$ cat src/rtl/melody_player.sv
// rtl/melody_player.sv - step sequencer feeding the notes ROM / PWM modulator
//
// Walks a pattern ROM of {duration, note} entries, holds each note for
// `duration` beat strobes and drives the note index plus a gate.
//
// Ports:
//   clk_i, rst_i      clock, asynchronous active-high reset
//   strb_i            1-cycle beat strobe
//   start_i, stop_i   start/restart at entry 0, abort (stop wins)
//   loop_i            wrap to entry 0 at end of pattern instead of finishing
//   legato_i          1 = gate held through the last beat of a note
//   step_data_i       pattern ROM data {duration, note}, combinational from step_addr_o
//   step_addr_o       current pattern entry
//   noteIndex_o       note index to the notes ROM
//   gate_o            sound enable
//   busy_o            high in LOAD/PLAY
//   done_o            1-cycle pulse at natural end of the pattern
module melody_player #(
  parameter int IDX_BW  = 6,
  parameter int DUR_BW  = 4,
  parameter int ADDR_BW = 6,
  parameter int SEQ_LEN = 64
) (
  input  logic                     clk_i,
  input  logic                     rst_i,
  input  logic                     strb_i,
  input  logic                     start_i,
  input  logic                     stop_i,
  input  logic                     loop_i,
  input  logic                     legato_i,
  input  logic [IDX_BW+DUR_BW-1:0] step_data_i,
  output logic [ADDR_BW-1:0]       step_addr_o,
  output logic [IDX_BW-1:0]        noteIndex_o,
  output logic                     gate_o,
  output logic                     busy_o,
  output logic                     done_o
);

  typedef enum logic [1:0] {IDLE, LOAD, PLAY, FINISH} state_t;

  localparam logic [ADDR_BW-1:0] LAST_STEP = ADDR_BW'(SEQ_LEN - 1);

  state_t              state, state_n;
  logic [ADDR_BW-1:0]  step, step_n;
  logic [IDX_BW-1:0]   note, note_n;
  logic [DUR_BW-1:0]   dur_cnt, dur_n;

  logic [IDX_BW-1:0]   rom_note;
  logic [DUR_BW-1:0]   rom_dur;

  assign rom_note = step_data_i[IDX_BW-1:0];
  assign rom_dur  = step_data_i[IDX_BW+DUR_BW-1:IDX_BW];

  always_ff @(posedge clk_i or posedge rst_i) begin
    if (rst_i) begin
      state   <= IDLE;
      step    <= '0;
      note    <= '0;
      dur_cnt <= '0;
    end else begin
      state   <= state_n;
      step    <= step_n;
      note    <= note_n;
      dur_cnt <= dur_n;
    end
  end

  always_comb begin
    state_n = state;
    step_n  = step;
    note_n  = note;
    dur_n   = dur_cnt;
    if (stop_i) begin
      // step/note deliberately kept so the last position stays observable
      state_n = IDLE;
    end else if (start_i) begin
      step_n  = '0;
      state_n = LOAD;
    end else begin
      case (state)
        IDLE: ;
        LOAD: begin
          if (rom_dur == '0) begin
            // terminator; wrapping only from a non-zero entry avoids an
            // endless LOAD loop on an empty pattern
            if (step != '0 && loop_i) step_n = '0;
            else                      state_n = FINISH;
          end else begin
            note_n  = rom_note;
            dur_n   = rom_dur;
            state_n = PLAY;
          end
        end
        PLAY: begin
          if (strb_i) begin
            if (dur_cnt > DUR_BW'(1)) begin
              dur_n = dur_cnt - DUR_BW'(1);
            end else if (step == LAST_STEP) begin
              if (loop_i) begin
                step_n  = '0;
                state_n = LOAD;
              end else begin
                state_n = FINISH;
              end
            end else begin
              step_n  = step + ADDR_BW'(1);
              state_n = LOAD;
            end
          end
        end
        FINISH:  state_n = IDLE;
        default: state_n = IDLE;
      endcase
    end
  end

  assign step_addr_o = step;
  assign noteIndex_o = note;
  // note 0 is a rest; staccato drops the gate during the final beat
  assign gate_o      = (state == PLAY) && (note != '0) &&
                       (legato_i || dur_cnt != DUR_BW'(1));
  assign busy_o      = (state == LOAD) || (state == PLAY);
  assign done_o      = (state == FINISH);

endmodule
$ cat config.mk
export PLATFORM = ihp-sg13g2
export DESIGN_NAME = melody_player
export DESIGN_NICKNAME = d
export VERILOG_FILES = /design/src/rtl/melody_player.sv
export SDC_FILE = /design/constraint.sdc
export NUM_CORES = 1
export LEC_CHECK = 0
export ABC_CLOCK_PERIOD_IN_PS = 1250
export BUFFER_PORTS_ARGS = -buffer_cell sg13g2_buf_4
export CAP_MARGIN = 10
export CORE_MARGIN = 24
export CORE_UTILIZATION = 30
export CTS_BUF_LIST = sg13g2_buf_4 sg13g2_buf_8
export DETAILED_ROUTE_END_ITERATION = 16
export GPL_TIMING_DRIVEN = 0
export SLEW_MARGIN = 20
export SYNTH_ARGS = -nofsm -noshare
export SYNTH_HDL_FRONTEND = slang
export SYNTH_SLANG_ARGS = --single-unit
$ cat constraint.sdc
create_clock -name clk_i -period 1.25 [get_ports clk_i]
set_input_delay 0.0625 -clock clk_i [delete_from_list [all_inputs] [get_ports clk_i]]
set_output_delay 0.0625 -clock clk_i [all_outputs]
set_load 0.02 [all_outputs]
### Word level (Yosys, flattened, before mapping)

Cells that the tools add are included.

| cells by class | value |
|---|---|
| add/subtract/negate cells | 2 |
| $lt $le $gt $ge | 1 |
| equal/unequal tests | 16 |
| multiplexer cells | 21 |
| bitwise logic cells | 3 |
| reductions and logical operators | 15 |

Operators with widths:

| cell | count |
|---|---|
| 2-to-1 mux 6 bit | 7 |
| 2-to-1 mux 2 bit | 8 |
| 2-to-1 mux 4 bit | 3 |
| != test 3 bit, second input constant | 4 |
| != test 4 bit, second input constant | 3 |
| case mux 6 bit (2 select lines) | 1 |
| nonzero test 6 bit | 2 |
| case mux 4 bit (2 select lines) | 1 |
| AND reduction 4 bit | 2 |
| AND reduction 7 bit | 1 |
| adder 6 x 1 -> 6 bit, second input constant | 1 |
| == test 6 bit, second input constant | 1 |
| != test 2 bit, second input constant | 3 |
| case mux 2 bit (3 select lines) | 1 |
| AND reduction 6 bit | 1 |
| != test 5 bit, second input constant | 1 |
| nonzero test 5 bit | 1 |
| == test 2 bit, second input constant | 2 |
| > comparator 4 x 1 -> 1 bit, second input constant | 1 |
| logical NOT 4 bit | 1 |
| != test 4 x 1 -> 1 bit, second input constant | 1 |
| subtractor 4 x 1 -> 4 bit, second input constant | 1 |
| logical AND 1 bit | 3 |
| inverter 1 bit | 3 |
| other kinds (4) | 5 |

| storage, ports and cells | value |
|---|---|
| register bits | 18 |
| output and inout port bits | 15 |

### Depth between registers and ports, before layout

Gate-level depths: netlist of the first run.

| depth | value |
|---|---|
| depth after elaboration | 7 |
| gate-level depth with buffers | 5 |

### Least setup slack after synthesis of the first run

OpenSTA, ideal clock, no wires.

| path | value |
|---|---|
| kind | reg2reg |
| from | register step[1], in the netlist step_addr_o[1] |
| to | register step[5], in the netlist step_addr_o[5] |
| arrival time | 891 ps |
| data required time | 1131 ps |
| slack | 239 ps |
| cell stages (with the launch flop) | 5 |
| cells stage by stage | dfrbpq_1 > and4_1 > nand4_1 > or4_1 > nand3b_1 |

| between the ends | value |
|---|---|
| cells in the longest elaborated chain, start to end | 6 |
| elaborated cells between the ends (all ways) | 12 |
| those cells by class | 1 x add/sub; 3 x eq/ne; 5 x mux; 3 x reduce/logical |

RTL lines:

| item | RTL line | text |
|---|---|---|
| start, declared | 44 | `logic [ADDR_BW-1:0] step, step_n;` |
| start signal, assigned | 62 | `step <= step_n;` |
| adder 6 x 1 -> 6 bit or == test 6 bit (tied branches) | 106, 98 |  |
| 2-to-1 mux 6 bit | 98 | `end else if (step == LAST_STEP) begin` |
| 2-to-1 mux 6 bit | 96 | `if (dur_cnt > DUR_BW'(1)) begin` |
| 2-to-1 mux 6 bit | 95 | `if (strb_i) begin` |
| case mux 6 bit (2 select lines) | 80 | `case (state)` |
| 2-to-1 mux 6 bit | 76 | `end else if (start_i) begin` |

Parallel ways exist; a longest one is shown, timed or not. The select of a mux whose other input is x is not followed.
A chain may end at the register's enable or synchronous reset.

### Worst setup path after layout of the first run

| path | value |
|---|---|
| from | register state[0] |
| to | register dur_cnt[1] |

| between the ends | value |
|---|---|
| cells in the longest elaborated chain, start to end | 3 |
| elaborated cells between the ends (all ways) | 8 |
| those cells by class | 5 x eq/ne; 1 x mux; 2 x reduce/logical |

RTL lines:

| item | RTL line | text |
|---|---|---|
| start, declared | 43 | `state_t state, state_n;` |
| start signal, assigned | 61 | `state <= state_n;` |
| == test 2 bit or == test 2 x 1 -> 1 bit (tied branches) | 80 |  |
| != test 2 bit (no line) or nonzero test 2 bit (tied branches) | n/a |  |
| AND reduction 6 bit (no line) | n/a |  |
| end signal, assigned | 64 | `dur_cnt <= dur_n;` |
| end, declared | 46 | `logic [DUR_BW-1:0] dur_cnt, dur_n;` |

Parallel ways exist; a longest one is shown, timed or not.

==> impl_metrics.csv, run 1 <==
group,metric,value,unit
clock_tree,cts_htree_levels,2,
global_routing,grt_start_max_net_pins,9,
placement,place.gp.congestion,0.490,
detailed_routing,route.antenna.remaining_nets,0,
run_status,status,"finished clean",
sta,worstMarginPinSlew,0.295,ns
finish,fin_nets,206,
clock_tree,postCtsSetupRepairBufs,0,
global_routing,via_count_of_the_first_global_routing_pass,1328,
pwr,leakagePower,0.286,µW
sta,setup-violations-final,0,
finish,antennaDiodeCount,0,
finish,area_growth_syn_to_layout,26.5,%
flow_run,cap_violations,0,
detailed_routing,wl_per_cell,27.4,µm
setup_path,cp-end-kind,"flip-flop",
clock_tree,cts_num_sinks,18,
global_routing,grt-ovfl-total,0,
setup_path,critical_path.cell_chain,"nand2b_1 > buf_1 > buf_1 > nand2_1 > a221oi_1 > a21o_1",
detailed_routing,route.metal4.wl,150,µm
global_routing,grt_use_total,4.13,%
floorplanning,die_height,134,µm
detailed_routing,wirelength,5170,µm
placement,pre_cts_slack,0.112,ns
placement,placed_cells_incl_taps,182,
setup_path,path_max_fanout,8,
floorplanning,ports_placed_on_the_boundary,32,
synth,synth.avg_cell_area,15.4,µm²
finish,layoutNonFillerInstCount,189,
synth,synth_top_cell_area_share,39.8,%
detailed_routing,first_pass_iters,4,
min_path,hold_crit_path_type,"in2reg",
clock_tree,cts_tree,"built",
setup_path,required,1.32,ns
floorplanning,placement_rows,22,
floorplanning,taps,0,
clock_tree,tritoncts.num_buffers,5,
setup_path,cp_common_cell,"sg13g2_buf_1",
synth,yosys.cell_types.count,30,
synth,syn-cell-area,2220,µm²
detailed_routing,wl_metal2,2760,µm
detailed_routing,route.detailed.drc,0,
setup_path,setup.reg_to_reg.worst_slack,0.11,ns
setup_path,critPathSlowestCell,"sg13g2_dfrbpq_1",
placement,placement.io_buffers,31,
finish,most_frequent_cells_in_the_layout,"sg13g2_buf_4 (36), sg13g2_dfrbpq_1 (18), sg13g2_inv_1 (12), sg13g2_buf_1 (11), sg13g2_a221oi_1 (11)",
clock_tree,worstSkewPairLatency,0.19,ns
sta,max_fanout_violation_count,0,
sta,final.min_clock_period,1.14,ns
sta,skew,0.0103,ns
pwr,vdd.ir_drop.worst,1570,µV
setup_path,timing.critical_path.arrival,1.21,ns
finish,mostFrequentLayoutCell,"sg13g2_buf_4",
setup_path,timing.critical_path.from,"state[0]$_DFFE_PP0P_",
floorplanning,floorplan.die.width,134,µm
finish,fillerInstances,464,
synth,synth.largest_area_cell,"sg13g2_dfrbpq_1",
sta,fmax,874,MHz
clock_tree,clock_tree.buffer_depth,2,
finish,layout.area.seq,882,µm²
floorplanning,dieArea,17900,µm²
global_routing,wire_length_of_the_first_global_routing_pass,8300,µm
synth,ys_seq_area_share,39.8,%
finish,multi_input_comb_area,1210,µm²
floorplanning,floorplan.initialDensity,31.0,%
detailed_routing,drt_iter0_drc,91,
setup_path,critical_path.startpoint_type,"flip-flop",
sta,grt_setup_unrepaired,"no",
sta,timing.final.crit_share,91.5,%
detailed_routing,detailroute.via_count,1237,
clock_tree,root_buffer,"sg13g2_buf_4",
sta,report.final.hold_viol_count,0,
min_path,min-delay-start,"stop_i",
synth,syn_inst,144,
detailed_routing,avgViaCountPerCell,6.54,
global_routing,grt_antenna_before_repair,0,
setup_path,cpLargestDelayFamily,"buffers and inverters",
synth,post_synth_main_area_contributors,"sg13g2_dfrbpq_1 (40%), sg13g2_a221oi_1 (7.2%), sg13g2_mux2_1 (4.9%)",
sta,timing_max_transition_violations_final,0,
setup_path,timing.rr.start,"state[0]$_DFFE_PP0P_",
sta,max_slew_headroom,88.2,%
sta,fin_tns_setup,0,ns
sta,timing.final.ws_setup,0.106,ns
detailed_routing,metal3_wl,2250,µm
placement,dp_hpwl,4200,µm
synth,number_of_synthesized_register_bits,18,
clock_tree,path_clk_slew,0.05,ns
floorplanning,core_area,7150,µm²
setup_path,crit_path_max_incr_delay,0.22,ns
setup_path,type_of_the_worst_setup_path,"reg2reg",
setup_path,cp.buffers_inverters,2,
pwr,power.density,534,nW/µm²
finish,drive_gt1_share,23.8,%
synth,synthesis.yosys.warnings,1,
synth,synth_nets,161,
-- per-layer routing --
| metal | GRT usage (%) | share of wire, % |
|---|---|---|
| Metal5 | 0 | 0.15 |
| Metal4 | 0.0781 | 2.9 |
| Metal3 | 6.28 | 44 |
| Metal2 | 10.7 | 53 |
-- synth_stat cells --
cell type / instances
sg13g2_buf_2: 1
sg13g2_nor3_2: 2
sg13g2_mux2_1: 6
sg13g2_or4_1: 1
sg13g2_nand2b_1: 4
sg13g2_o21ai_1: 10
sg13g2_and2_1: 5
sg13g2_nand3b_1: 6
sg13g2_nand2_1: 6
sg13g2_nor2_1: 8
sg13g2_a22oi_1: 3
sg13g2_or3_1: 4
sg13g2_nor2b_1: 3
sg13g2_a21oi_1: 7
sg13g2_or2_1: 3
sg13g2_buf_8: 1
sg13g2_a221oi_1: 11
sg13g2_nand3_1: 8
sg13g2_nand2b_2: 1
sg13g2_inv_1: 10
sg13g2_nor4_1: 3
sg13g2_nor4_2: 2
sg13g2_buf_1: 4
sg13g2_inv_2: 1
sg13g2_dfrbpq_1: 18
sg13g2_and3_1: 2
sg13g2_and4_1: 2
sg13g2_nand4_1: 1
sg13g2_a21o_1: 4
sg13g2_nor3_1: 7
-- worst paths after layout --
check / cells past startpoint / endpoint
worst min register to register: 1 / noteIndex_o[0]$_DFFE_PP0P_
min in group asynchronous: 3 / step_addr_o[4]$_DFFE_PP0P_
worst max register to register: 6 / dur_cnt[1]$_DFFE_PP0P_
worst max-delay path: 6 / dur_cnt[1]$_DFFE_PP0P_
max in group asynchronous: 4 / noteIndex_o[2]$_DFFE_PP0P_
worst min-delay path: 2 / state[0]$_DFFE_PP0P_
-- cell type report --
cell class	instances	share of cell area (%)
clock inverter	2	0.388
buffer	6	2.20
multi-input combinational	109	43.3
clock buffer	5	2.59
inverter	11	2.20
timing repair buffer	38	17.9
sequential	18	31.5
-- per-stage QoR --
step	util [%]	power [µW]	hold WS, ns	cell area [µm²]
finish	39.2	1500	0.0132	2800
global route	39.2	1570	0.0101	2800
CTS	39.2	1510	0.0114	2800
detailed placement	38.0	1220	0.216	2720
global placement	37.3	1210	0.218	2670
floorplan	-	1080	0.118	2220
-- cells by family after synthesis --
family                 count (synthesis)  synth area share, %
DFF                                   18                 39.8
buffers and inverters                 17                 5.57
muxes                                  6                 4.91
AOI/OAI and AO/OA                     35                 17.9
and+or+nand+nor                       68                 31.8
-- power breakdown --
part / internal, µW / switching (µW) / total, µW
clock: 152 / 140 / 292
sequential: 883 / 51.4 / 934
combinational: 139 / 132 / 270
total: 1170 / 323 / 1500
-- flip-flops by register name, summed over array words and instances (netlist names) --
signal	count
dur_cnt	4
step_addr_o	6
state	2
noteIndex_o	6
-- timing repair --
item | in CTS | in global routing
resized for setup | 0 | 1
endpoints found under the setup margin | 0 | 1
hold buffers | 0 | 0
Power figures use the tool's default switching activity.
==> run 2: changes to the inputs <==
--- a/config.mk
+++ b/config.mk
@@ -5,6 +5,7 @@
 export SDC_FILE = /design/constraint.sdc
 export NUM_CORES = 1
 export LEC_CHECK = 0
+export ABC_AREA = 1
 export ABC_CLOCK_PERIOD_IN_PS = 1250
 export BUFFER_PORTS_ARGS = -buffer_cell sg13g2_buf_4
 export CAP_MARGIN = 10
==> run 2 against run 1 <==
Total power grew 22%. Sequential share of layout area grew 2.2 points. Via count shrank 9.8%. Critical path depth grew 5. Critical path type unchanged. Highest routed layer is now Metal4.
==> impl_metrics.csv, run 2 <==
group,metric,value,unit
run_status,status,"finished clean",
finish,fillerInstances,378,
placement,placement.io_buffers,31,
sta,fin_tns_setup,0,ns
synth,yosysMostFrequentCell,"sg13g2_nand2_1",
global_routing,grt-ovfl-total,0,
setup_path,path_max_fanout,8,
flow_run,cap_violations,0,
synth,synth_nets,158,
setup_path,type_of_the_worst_setup_path,"reg2reg",
finish,antennaDiodeCount,0,
clock_tree,cts_tree,"built",
sta,worstMarginPinSlew,0.229,ns
placement,place.gp.congestion,0.524,
sta,max_fanout_violation_count,0,
pwr,power.density,693,nW/µm²
placement,dp_hpwl,3470,µm
synth,synthesis.yosys.warnings,1,
synth,synth_top_cell_area_share,45.4,%
sta,timing.final.ws_setup,0.0956,ns
min_path,hold-path-endpoint,"noteIndex_o[5]$_DFFE_PP0P_",
sta,skew,0.00388,ns
floorplanning,placement_rows,20,
setup_path,timing.rr.start,"state[1]$_DFFE_PP0P_",
setup_path,cp_common_cell,"sg13g2_nor2_2",
setup_path,r2r_end,"step_addr_o[0]$_DFFE_PP0P_",
floorplanning,die_height,128,µm
finish,layoutNonFillerInstCount,196,
detailed_routing,wl_metal2,2530,µm
clock_tree,root_buffer,"sg13g2_buf_4",
pwr,leakagePower,0.230,µW
setup_path,crit_path_max_incr_delay,0.21,ns
synth,synth.avg_cell_area,13.8,µm²
setup_path,timing.critical_path.arrival,1.22,ns
clock_tree,cts_num_sinks,18,
synth,ys_top_cells_by_count,"sg13g2_nand2_1 (24), sg13g2_nor2_1 (20), sg13g2_dfrbpq_1 (18)",
min_path,min-delay-start,"step_data_i[5]",
setup_path,required,1.32,ns
setup_path,worstRegToRegCells,11,
sta,report.final.hold_viol_count,0,
sta,setup-violations-final,0,
placement,pre_cts_slack,-0.135,ns
synth,synth.largest_area_cell,"sg13g2_dfrbpq_1",
detailed_routing,avgViaCountPerCell,5.69,
floorplanning,floorplan.initialDensity,32.0,%
finish,most_frequent_cells_in_the_layout,"sg13g2_buf_4 (37), sg13g2_nand2_1 (23), sg13g2_nor2_1 (19), sg13g2_buf_1 (17)",
synth,post_synth_main_area_contributors,"sg13g2_dfrbpq_1 (45%), sg13g2_nand2_1 (9.0%), sg13g2_nor2_1 (7.5%)",
floorplanning,floorplan.die.width,128,µm
global_routing,groute.layer.metal4.usage,0.0860,%
clock_tree,tritoncts.num_buffers,5,
pwr,vdd.ir_drop.worst,17600,µV
global_routing,top_usage_layer_grt,"Metal2",
synth,ys_seq_area_share,45.4,%
setup_path,critical_path.startpoint_type,"flip-flop",
setup_path,critical_path.cell_chain,"inv_2 > nor2_2 > inv_2 > buf_4 > nor2_2 > o21ai_1 > nand2_2 > nor2_2 > nand2_2 > nand2_1 > nand2_1",
detailed_routing,detailroute.via_count,1116,
sta,fmax,866,MHz
detailed_routing,route.detailed.drc,0,
global_routing,wire_length_of_the_first_global_routing_pass,6830,µm
global_routing,grt_start_max_net_pins,9,
global_routing,grt_util_metal2,10.4,%
sta,final.min_clock_period,1.15,ns
detailed_routing,route.metal4.wl,177,µm
global_routing,via_count_of_the_first_global_routing_pass,1067,
global_routing,use_metal3,5.46,%
floorplanning,taps,0,
clock_tree,path_clk_slew,0.04,ns
floorplanning,ports_placed_on_the_boundary,32,
finish,area_growth_syn_to_layout,35.6,%
detailed_routing,metal3_wl,1770,µm
floorplanning,dieArea,16500,µm²
finish,mostFrequentLayoutCell,"sg13g2_buf_4",
detailed_routing,wl_per_cell,22.9,µm
sta,fin_worst_hold_slack,0.0536,ns
finish,drive_gt1_share,28.6,%
setup_path,cp-end-kind,"flip-flop",
synth,yosys_most_used_dff,"sg13g2_dfrbpq_1",
pwr,power.total,1820,µW
min_path,hold_crit_path_type,"in2reg",
synth,syn-cell-area,1940,µm²
setup_path,critPathSlowestCell,"sg13g2_dfrbpq_2",
clock_tree,worstSkewPairLatency,0.19,ns
synth,number_of_synthesized_register_bits,18,
detailed_routing,wirelength,4480,µm
floorplanning,core_area,6060,µm²
clock_tree,clock_tree.buffer_depth,2,
clock_tree,cts_htree_levels,2,
sta,timing.final.crit_share,92.4,%
detailed_routing,first_pass_iters,4,
global_routing,grt_use_total,3.84,%
sta,timing_max_transition_violations_final,0,
setup_path,setup.reg_to_reg.worst_slack,0.1,ns
synth,syn_inst,141,
synth,yosys.cell_types.count,23,
min_path,holdPathStages,3,
global_routing,grt_antenna_before_repair,0,
detailed_routing,route.antenna.remaining_nets,0,
detailed_routing,drt_iter0_drc,51,
placement,placed_cells_incl_taps,176,
finish,fin_nets,213,
sta,max_slew_headroom,90.9,%
## run 2: cell families (layout without fill, tap and decap cells)
kind of cell,Yosys count,after routing,share of synthesized area (%)
AND/OR/NAND/NOR,81,81,35.2
buffers and inverters,19,74,5.61
flip-flops,18,18,45.4
AO/OA/AOI/OAI,17,17,8.32
multiplexers,5,5,4.67
XOR/XNOR,1,1,0.748
## run 2: power by group
group | internal (µW) | total (µW) | switching, µW
sequential | 984 | 1090 | 103
clock | 152 | 295 | 143
combinational | 228 | 441 | 213
## run 2: how the worst max path moves through the flow
stage                                    start                          to  slack [ns]  cells past startpoint
floorplan           step_addr_o[2]$_DFFE_PP0P_  step_addr_o[4]$_DFFE_PP0P_        0.18                      8
global placement          state[1]$_DFFE_PP0P_  step_addr_o[2]$_DFFE_PP0P_        0.01                     10
detailed placement        state[1]$_DFFE_PP0P_  step_addr_o[2]$_DFFE_PP0P_       -0.13                     11
CTS                       state[1]$_DFFE_PP0P_  step_addr_o[0]$_DFFE_PP0P_       0.009                     11
global route        step_addr_o[0]$_DFFE_PP0P_  step_addr_o[0]$_DFFE_PP0P_       -0.02                      8
finish                    state[1]$_DFFE_PP0P_  step_addr_o[0]$_DFFE_PP0P_         0.1                     11
## run 2: timing repair
item                       CTS  global route
gates cloned                 0             0
setup endpoints to repair    6             7
setup buffers                3            10
hold buffers                 0             0
pin swaps                    2             4
resized for setup            3             7
## run 2: layout make-up
| type | count | area, µm² | share of cell area, % |
|---|---|---|---|
| clock inverters | 2 | 10.9 | 0.414 |
| multi-input cells | 104 | 969 | 36.8 |
| plain buffers | 2 | 14.5 | 0.551 |
| clock buffers | 5 | 72.6 | 2.76 |
| repair buffers | 48 | 582 | 22.1 |
| inverters | 17 | 98.0 | 3.72 |
| flip-flops and latches | 18 | 885 | 33.6 |
## run 2: layer usage
metal,vias to the layer above,part of all wire (%)
Metal5,-,0
Metal4,0,4.0
Metal3,31,40
Metal2,495,56
Metal1,590,-
## run 2: metrics by stage
step | instance area, µm² | utilization, %
finish | 2630 | 43.4
global route | 2630 | 43.4
CTS | 2530 | 41.8
detailed placement | 2420 | 39.9
global placement | 2390 | 39.5
floorplan | 1940 | -
## run 2: critical path: cells and delay by family, from the launching register on
kind                   cells  cell delay (ns)
DFF                        1             0.21
buffers and inverters      3             0.21
and+or+nand+nor            7             0.55
AOI/OAI and AO/OA          1             0.07
